### src/rtl/tff_counter.sv
// ---------------------------------------------------------------------------
// tff_counter
//
// WIDTH-bit counter/toggle register built from T-flip-flop cells. It has four
// operating modes (per-bit toggle, count up, count down, parallel load), a
// programmable modulus, optional saturation, terminal-count and wrap
// indications, and a fixed priority of clr > pre > enabled operation > hold.
//
// Parameters:
//   WIDTH     register width in bits (1..32)
//   MODULO    count range 0..MODULO-1, 2 <= MODULO <= 2**WIDTH
//   SATURATE  0 = wrap at the range ends, 1 = hold at the range ends
//
// Ports:
//   clk        rising-edge clock
//   clr        synchronous active-high clear, q <= 0 (wins over pre)
//   pre        synchronous active-high preset, q <= MODULO-1
//   en         operation enable; q holds when low
//   mode       00 toggle, 01 up, 10 down, 11 load
//   t          per-bit toggle mask (mode 00)
//   d          parallel load data (mode 11)
//   q          registered count/state
//   qn         bitwise complement of q
//   tc         terminal count (combinational), for cascading stages
//   wrap       one-cycle pulse in the cycle q shows a wrapped value
//   range_err  one-cycle pulse in the cycle q shows a clamped toggle/load
// ---------------------------------------------------------------------------
module tff_counter #(
    parameter int              WIDTH    = 8,
    parameter longint unsigned MODULO   = 64'd1 << WIDTH,
    parameter bit              SATURATE = 1'b0
) (
    input  logic             clk,
    input  logic             clr,
    input  logic             pre,
    input  logic             en,
    input  logic [1:0]       mode,
    input  logic [WIDTH-1:0] t,
    input  logic [WIDTH-1:0] d,
    output logic [WIDTH-1:0] q,
    output logic [WIDTH-1:0] qn,
    output logic             tc,
    output logic             wrap,
    output logic             range_err
);

    // Largest legal count. MODULO may be 2**WIDTH, which does not fit in
    // WIDTH bits, so every range comparison is made against MODULO-1 instead.
    localparam longint unsigned MAX_L   = MODULO - 64'd1;
    localparam logic [WIDTH-1:0] MAX_VAL = MAX_L[WIDTH-1:0];

    localparam logic [1:0] MODE_TOGGLE = 2'b00;
    localparam logic [1:0] MODE_UP     = 2'b01;
    localparam logic [1:0] MODE_DOWN   = 2'b10;
    localparam logic [1:0] MODE_LOAD   = 2'b11;

    logic [WIDTH-1:0] count_q, count_d;
    logic             wrap_q, wrap_d;
    logic             range_err_q, range_err_d;

    logic [WIDTH-1:0] toggled;
    logic             at_max;
    logic             at_zero;

    // One T-flip-flop cell per bit: a set mask bit inverts that bit.
    for (genvar gi = 0; gi < WIDTH; gi++) begin : g_tcell
        assign toggled[gi] = count_q[gi] ^ t[gi];
    end

    assign at_max  = (count_q == MAX_VAL);
    assign at_zero = (count_q == '0);

    always_comb begin
        count_d     = count_q;
        wrap_d      = 1'b0;
        range_err_d = 1'b0;

        if (clr) begin
            count_d = '0;
        end else if (pre) begin
            count_d = MAX_VAL;
        end else if (en) begin
            case (mode)
                MODE_TOGGLE: begin
                    if (toggled > MAX_VAL) begin
                        count_d     = MAX_VAL;
                        range_err_d = 1'b1;
                    end else begin
                        count_d = toggled;
                    end
                end
                MODE_UP: begin
                    // Explicit compare, never natural overflow, so a short
                    // modulus wraps at MODULO-1 rather than at 2**WIDTH-1.
                    if (!at_max) begin
                        count_d = count_q + WIDTH'(1);
                    end else if (!SATURATE) begin
                        count_d = '0;
                        wrap_d  = 1'b1;
                    end
                end
                MODE_DOWN: begin
                    if (!at_zero) begin
                        count_d = count_q - WIDTH'(1);
                    end else if (!SATURATE) begin
                        count_d = MAX_VAL;
                        wrap_d  = 1'b1;
                    end
                end
                MODE_LOAD: begin
                    if (d > MAX_VAL) begin
                        count_d     = MAX_VAL;
                        range_err_d = 1'b1;
                    end else begin
                        count_d = d;
                    end
                end
                default: begin
                    count_d = count_q;
                end
            endcase
        end
    end

    always_ff @(posedge clk) begin
        if (clr) begin
            count_q     <= '0;
            wrap_q      <= 1'b0;
            range_err_q <= 1'b0;
        end else begin
            count_q     <= count_d;
            wrap_q      <= wrap_d;
            range_err_q <= range_err_d;
        end
    end

    assign q         = count_q;
    assign qn        = ~count_q;
    assign wrap      = wrap_q;
    assign range_err = range_err_q;

    // Asserted the cycle before a wrap/saturation edge, regardless of
    // SATURATE, so tc can enable a following counter stage.
    assign tc = en & (((mode == MODE_UP) & at_max) | ((mode == MODE_DOWN) & at_zero));

endmodule

### config.mk
export PLATFORM = asap7
export DESIGN_NAME = tff_counter
export DESIGN_NICKNAME = d
export VERILOG_FILES = /design/src/rtl/tff_counter.sv
export SDC_FILE = /design/constraint.sdc
export NUM_CORES = 1
export LEC_CHECK = 0
export ABC_AREA = 1
export BUFFER_PORTS_ARGS = -buffer_cell BUFx4_ASAP7_75t_R
export CORE_AREA = 1.2 1.2 7.9 9.4
export CORNER = TC
export CTS_BUF_LIST = BUFx4_ASAP7_75t_R BUFx8_ASAP7_75t_R
export CTS_CLUSTER_DIAMETER = 20
export CTS_CLUSTER_SIZE = 24
export DETAILED_ROUTE_END_ITERATION = 10
export DIE_AREA = 0 0 9.1 10.6
export GPL_TIMING_DRIVEN = 0
export HOLD_SLACK_MARGIN = 12.0
export MAX_ROUTING_LAYER = M5
export SKIP_CTS_REPAIR_TIMING = 1
export SLEW_MARGIN = 20
export SYNTH_ARGS = -nofsm -noshare
export SYNTH_HDL_FRONTEND = slang
export SYNTH_SLANG_ARGS = --single-unit
### constraint.sdc
# times in ps, capacitances in fF
create_clock -name clk -period 290 [get_ports clk]
set_input_delay 14.5 -clock clk [delete_from_list [all_inputs] [get_ports clk]]
set_output_delay 14.5 -clock clk [all_outputs]
set_load 0.5 [all_outputs]
==> summary.md, run 1 <==
| Metric | Value |
|---|---|
| Status | `finished clean` |
| Headroom to the max-slew limit | `78.3%` |
| Most frequent cells after synthesis | `15 x AOI21x1, 13 x AO21x1, 13 x INVx1, 12 x NAND2x1, 12 x NOR2x1` |
| CTS Sinks | `9` |
| Tot GR Track Use | `6.47%` |
| Final Total Pwr | `0.166 mW` |
| Maxcap violations | `0` |
| Min-Delay Path Class | `input port to flip-flop` |
| Worst Path Max Fanout | `4` |
| Vias in the first global route | `1288` |
| CP startpoint kind | `flip-flop` |
| Synth area leaders | `DFFHQNx1 17%, AOI21x1 11%, OAI21x1 7.6%` |
| CP required | `276 ps` |
| Clock network power share | `23.8%` |
| Post-DP HPWL | `313 um` |
| Clock Latency Late Sink | `48 ps` |
| Largest net degree at the start of global routing | `10` |
| Switching Share | `33.9%` |
| Syn Std Cell Area | `15.3 sq um` |
| Via Count | `1385` |
| Initial Util | `29.5%` |
| WL M2 | `149 um` |
| Initial DRT Pass Iterations | `2` |
| #FFs+latches synth | `9` |
| Cell with the most instances after synthesis | `AOI21x1` |
| Finish-stage setup viols | `0` |
| Gr ovfl total | `0` |
| Full die area | `96.5 sq um` |
| CP arrival | `265 ps` |
| IO Port Bufs | `38` |
| Top-area cell type share of the netlist area | `17.1%` |
| Power per cell area | `6930 nW/um^2` |
| Crit. End Element | `output port` |
| Post-synth top flop | `DFFHQNx1` |
| Cts bufs inserted | `3` |
| Residual DRC | `0` |
| Detailed Route Iter0 Violations | `5` |
| Number of fill cells | `282` |
| Routed vias/inst | `5.29` |
| Max-slew violations | `0` |
| Antenna Nets Post-Route | `0` |
| Site row count | `29` |
| Total net switching power | `0.0563 mW` |
| Syn Inst Count | `134` |
| First-pass GRT wire length | `599 um` |
| Final Hold Vio Count | `0` |
| Routed Wire Length | `392 um` |
| Syn Nets | `156` |
| Leading area contributor after synthesis | `DFFHQNx1` |
| Root Driver | `BUFx4` |
| Combinational Power Share | `48.7%` |
| Share of layout cells above drive strength 1 | `55.4%` |
| Setup ws final | `10.8 ps` |
| Synth-to-layout area growth | `56.3%` |
| Seq/Total Area, Yosys | `17.1%` |
| F_max | `3.58 GHz` |
| Routed WL per cell | `1.50 um` |
| Setup Skew | `1.45 ps` |
| Die height | `10.6 um` |
| Synth Warn # | `1` |
| H-tree levels | `1` |
| Routability congestion estimate from global placement | `0.564` |
| M4 WL | `30 um` |
| Int Pwr | `0.110 mW` |
| Die W | `9.10 um` |
| Crit Path Category | `flip-flop to output port` |
| Unrepaired setup endpoints after global routing | `false` |
| Tmin final | `279 ps` |
| Async SR Flop Fraction | `0%` |
| Worst Hold Slack | `11.8 ps` |
| Clock Path Buffers | `2` |
| Lkg Pwr | `20.8 nW` |
| Flop pwr share | `27.5%` |
| Post-placement setup slack | `27.5 ps` |
| Synth cell types | `28` |
| Worst IR drop on VDD | `0.00167 V` |
| Routed M3 length | `187 um` |
| TritonCTS clock tree | `built` |
| Avg Inst Size Synth | `0.114 sq um` |
| Ant diodes | `0` |
| Core area | `52.0 sq um` |
| Fin nets | `227` |
| # IOs | `41` |
| Final Cycle Share | `96.3%` |
| Clock Pin Slew Worst Setup and Hold Paths | `16 ps` |
| Slew @ Worst Pin | `69.4 ps` |
## per-stage QoR
step	cell area, sq um	cells	util, %	setup TNS (ps)
global route	24.0	262	46.1	0
finish	24.0	262	46.1	0
detailed placement	20.9	230	40.2	0
CTS	21.3	234	41.0	-26.3
floorplan	15.3	134	-	0
global placement	20.9	230	40.2	0
## worst max-delay path, stage by stage, from the launching register on
cell	delay, ps
DFFHQNx2	76
NAND2x2	26
NOR2x2	22
NAND2x2	19
NOR2x2	14
AOI21x1	18
NOR2x1	12
BUFx4	26
## path summary, 6_finish.rpt
check        endpoint  start  slack, ps  cells after the start
min reg2reg      q[6]   q[6]         75                      3
min              q[5]   d[5]         12                      5
max                tc   q[1]         11                      7
max reg2reg      q[3]   q[1]         43                      7
## sequential cells by signal, summed over array words and instances, names as in the netlist
signal / count
q: 8
wrap: 1
## cell type report
type | count | area, sq um | share of cell area (%)
Sequential cell | 9 | 2.71 | 11.3
Buffer | 3 | 0.233 | 0.973
Clock buffer | 4 | 0.408 | 1.70
Tie cell | 1 | 0.0437 | 0.182
Timing Repair Buffer | 66 | 6.37 | 26.6
Tap cell | 58 | 1.69 | 7.06
Multi-Input combinational cell | 100 | 11.4 | 47.6
Inverter | 21 | 1.09 | 4.56
## placed cells by master, fill, tap and decap left out, drive strengths merged
master | synthesis | layout
BUF | 3 | 73
INV | 21 | 21
NAND2 | 17 | 17
AOI21 | 15 | 15
NOR2 | 14 | 14
AO21 | 13 | 13
OAI21 | 10 | 10
DFFHQN | 9 | 9
XOR2 | 6 | 6
AND2 | 5 | 5
NOR3 | 5 | 5
OR3 | 3 | 3
OA21 | 3 | 3
XNOR2 | 2 | 2
AOI211 | 2 | 2
OR4 | 1 | 1
AOI22 | 1 | 1
OA211 | 1 | 1
AND3 | 1 | 1
NAND3 | 1 | 1
TIELO | 1 | 1
## cell families after synthesis
| family | count (synthesis) | share of synthesized area (%) |
|---|---|---|
| compound gates | 45 | 32.4 |
| xor+xnor | 8 | 8.37 |
| buf+inv | 24 | 8.56 |
| flops | 9 | 17.1 |
| other cells | 1 | 0.285 |
| simple gates | 47 | 33.3 |
## metal layers
| metal | track usage, % | share of wire [%] | vias up |
|---|---|---|---|
| M7 | - | 0 | - |
| M6 | - | 0 | 0 |
| M5 | 2.98 | 6.4 | 0 |
| M4 | 1.23 | 7.7 | 21 |
| M3 | 9.22 | 48 | 77 |
| M2 | 10.9 | 38 | 712 |
| M1 | - | - | 575 |
## power by group through the flow
stage	sequential (mW)	combinational (mW)	clock, mW
after floorplan	0.0469	0.0443	0
after global placement	0.0476	0.0668	0
after detailed placement	0.0477	0.0674	0
after CTS	0.0466	0.0675	0.0397
after global routing	0.0458	0.0852	0.0414
final	0.0456	0.0809	0.0396
Power figures use the tool's default switching activity.
==> run 2, diff against run 1 <==
--- a/config.mk
+++ b/config.mk
@@ -7,16 +7,17 @@
 export LEC_CHECK = 0
 export ABC_AREA = 1
 export BUFFER_PORTS_ARGS = -buffer_cell BUFx4_ASAP7_75t_R
-export CORE_AREA = 1.2 1.2 7.9 9.4
+export CORE_AREA = 1.2 1.2 6.3 7.4
 export CORNER = TC
 export CTS_BUF_LIST = BUFx4_ASAP7_75t_R BUFx8_ASAP7_75t_R
 export CTS_CLUSTER_DIAMETER = 20
 export CTS_CLUSTER_SIZE = 24
 export DETAILED_ROUTE_END_ITERATION = 10
-export DIE_AREA = 0 0 9.1 10.6
+export DIE_AREA = 0 0 7.5 8.6
 export GPL_TIMING_DRIVEN = 0
 export HOLD_SLACK_MARGIN = 12.0
 export MAX_ROUTING_LAYER = M5
+export PLACE_DENSITY = 0.81
 export SKIP_CTS_REPAIR_TIMING = 1
 export SLEW_MARGIN = 20
 export SYNTH_ARGS = -nofsm -noshare
==> summary.md, run 2 (synthesis gave the netlist of run 1 again) <==
| Metric | Value |
|---|---|
| Status | `finished clean` |
| Setup_tns | `0 ps (unchanged)` |
| Flop pwr share | `28.1% (+0.6 points)` |
| Power per cell area | `7060 nW/um^2 (+1.8%)` |
| Clock Pin Slew Worst Setup and Hold Paths | `16 ps (about the same)` |
| Max-slew violations | `0 (unchanged)` |
| Routed vias/inst | `5.54 (+4.9%)` |
| Antenna Nets Post-Route | `0 (unchanged)` |
| Fin nets | `225 (-0.88%)` |
| Multi-input logic area | `11.4 sq um (unchanged)` |
| H-tree levels | `1 (unchanged)` |
| Switching Share | `33.9% (about the same)` |
| Clock Path Buffers | `2 (unchanged)` |
| Post-DP HPWL | `287 um (-8.4%)` |
| First-pass GRT wire length | `580 um (-3.2%)` |
| Root Driver | `BUFx4` |
| IO Port Bufs | `38 (unchanged)` |
| Worst IR drop on VDD | `0.00421 V (+150%)` |
| Min-Delay Path Class | `input port to flip-flop` |
| Final Cycle Share | `96.6% (+0.33 points)` |
| Number of fill cells | `155 (-45%)` |
| Clock Latency Late Sink | `48 ps (about the same)` |
| GR M2 Demand/Resource | `13.8% (+2.9 points)` |
| # IOs | `41 (unchanged)` |
| Maxcap violations | `0 (unchanged)` |
| Final cell count without fillers | `246 (-6.1%)` |
| Ant diodes | `0 (unchanged)` |
| Crit Path Category | `flip-flop to output port` |
| Max reg flops | `8 (unchanged)` |
| Full die area | `64.5 sq um (-33%)` |
| Final Util | `78.3% (+32 points)` |
| Initial Util | `51.4% (+22 points)` |
| Unrepaired setup endpoints after global routing | `false` |
| Post-placement setup slack | `27.6 ps (+0.0922 ps)` |
| Gr ovfl total | `0 (unchanged)` |
| Commonest cells after routing, fill and taps aside | `41 x BUFx4, 19 x BUFx3, 15 x AOI21x1` |
| Int Pwr | `0.109 mW (-0.74%)` |
| Residual DRC | `0 (unchanged)` |
| M3 GRT Util | `13.1% (+3.9 points)` |
| Crit. End Element | `output port` |
| Finish-stage setup viols | `0 (unchanged)` |
| Worst Hold Slack | `14.5 ps (+2.70 ps)` |
| Area after DPL | `20.5 sq um (-2.0%)` |
| Placed cell count | `216 (-6.1%)` |
| Lkg Pwr | `20.4 nW (-1.8%)` |
| Setup Skew | `1.53 ps (+0.0744 ps)` |
| TritonCTS clock tree | `built` |
| Routability congestion estimate from global placement | `0.512 (-9.3%)` |
| Total net switching power | `0.0560 mW (-0.60%)` |
| Register area | `2.71 sq um (unchanged)` |
| Final Total Pwr | `0.165 mW (-0.69%)` |
| Slew @ Worst Pin | `69.4 ps (-0.0192 ps)` |
| CTS Sinks | `9 (unchanged)` |
| F_max | `3.57 GHz (-0.34%)` |
| CP arrival | `266 ps (about the same)` |
| Routed WL per cell | `1.50 um (+0.53%)` |
| Routed Wire Length | `370 um (-5.6%)` |
| Largest net degree at the start of global routing | `10 (unchanged)` |
| CP startpoint kind | `flip-flop` |
| Cell area after layout | `23.4 sq um (-2.5%)` |
| Flop2flop setup slack | `47 ps (+4 ps)` |
| Synth-to-layout area growth | `52.4%` |
| Share of layout cells above drive strength 1 | `55.0% (-0.44 points)` |
| Most common cell after layout, fill and taps aside | `BUFx4` |
| CP required | `276 ps (about the same)` |
| Initial DRT Pass Iterations | `2 (unchanged)` |
| Vias in the first global route | `1274 (-1.1%)` |
| Site row count | `22 (-24%)` |
| Tot GR Track Use | `8.80% (+2.3 points)` |
| Setup ws final | `9.87 ps (-0.952 ps)` |
| Tmin final | `280 ps (+0.952 ps)` |
| Top Usage Layer GRT | `M2` |
| Cts bufs inserted | `3 (unchanged)` |
| Die height | `8.60 um (-19%)` |
| Worst Path Max Fanout | `7 (+3)` |
| Die W | `7.50 um (-18%)` |
| Final Hold Vio Count | `0 (unchanged)` |
| Via Count | `1364 (-1.5%)` |
| Core area | `29.8 sq um (-43%)` |
| Headroom to the max-slew limit | `78.3% (about the same)` |
| GR Util M4 | `3.10% (+1.9 points)` |
| Largest Register | `q` |
| Combinational Power Share | `48.0% (-0.7 points)` |
| Detailed Route Iter0 Violations | `20 (+15)` |
| Clock network power share | `23.9% (about the same)` |
[run 2: power by group through the flow]
stage / clock network (mW) / logic, mW / registers (mW)
after floorplan: 0 / 0.0443 / 0.0469
after global placement: 0 / 0.0661 / 0.0476
after detailed placement: 0 / 0.0669 / 0.0477
after CTS: 0.0394 / 0.0670 / 0.0467
after global routing: 0.0410 / 0.0829 / 0.0468
final: 0.0395 / 0.0791 / 0.0464
[run 2: per-layer routing]
layer	part of all wire (%)	routed length, um
M7	0	0
M6	0	0
M5	4.1	15
M2	35	131
M4	8.9	33
M3	51	189
[run 2: final cells by class]
cell class                      instances  share of cell area [%]
Timing Repair Buffer                   64                    26.5
Buffer                                  3                   0.998
Clock buffer                            4                    1.75
Tap cell                               44                    5.49
Sequential cell                         9                    11.6
Multi-Input combinational cell        100                    48.8
Tie cell                                1                   0.187
Inverter                               21                    4.62
[run 2: critical path, cell delays in order (launching register included)]
cell,delay [ps]
DFFHQNx2,74
NAND2x2,26
NOR2x2,26
NAND2x2,22
NOR2x2,14
AOI21x1,18
NOR2x1,15
BUFx4f,19
[run 2: worst paths after layout]
| kind | start | to | cells after the start |
|---|---|---|---|
| setup / recovery | q[1] | tc | 7 |
| hold / removal | d[3] | q[3] | 4 |
| setup reg to reg | q[4] | wrap | 8 |
| hold reg to reg | q[3] | q[3] | 2 |
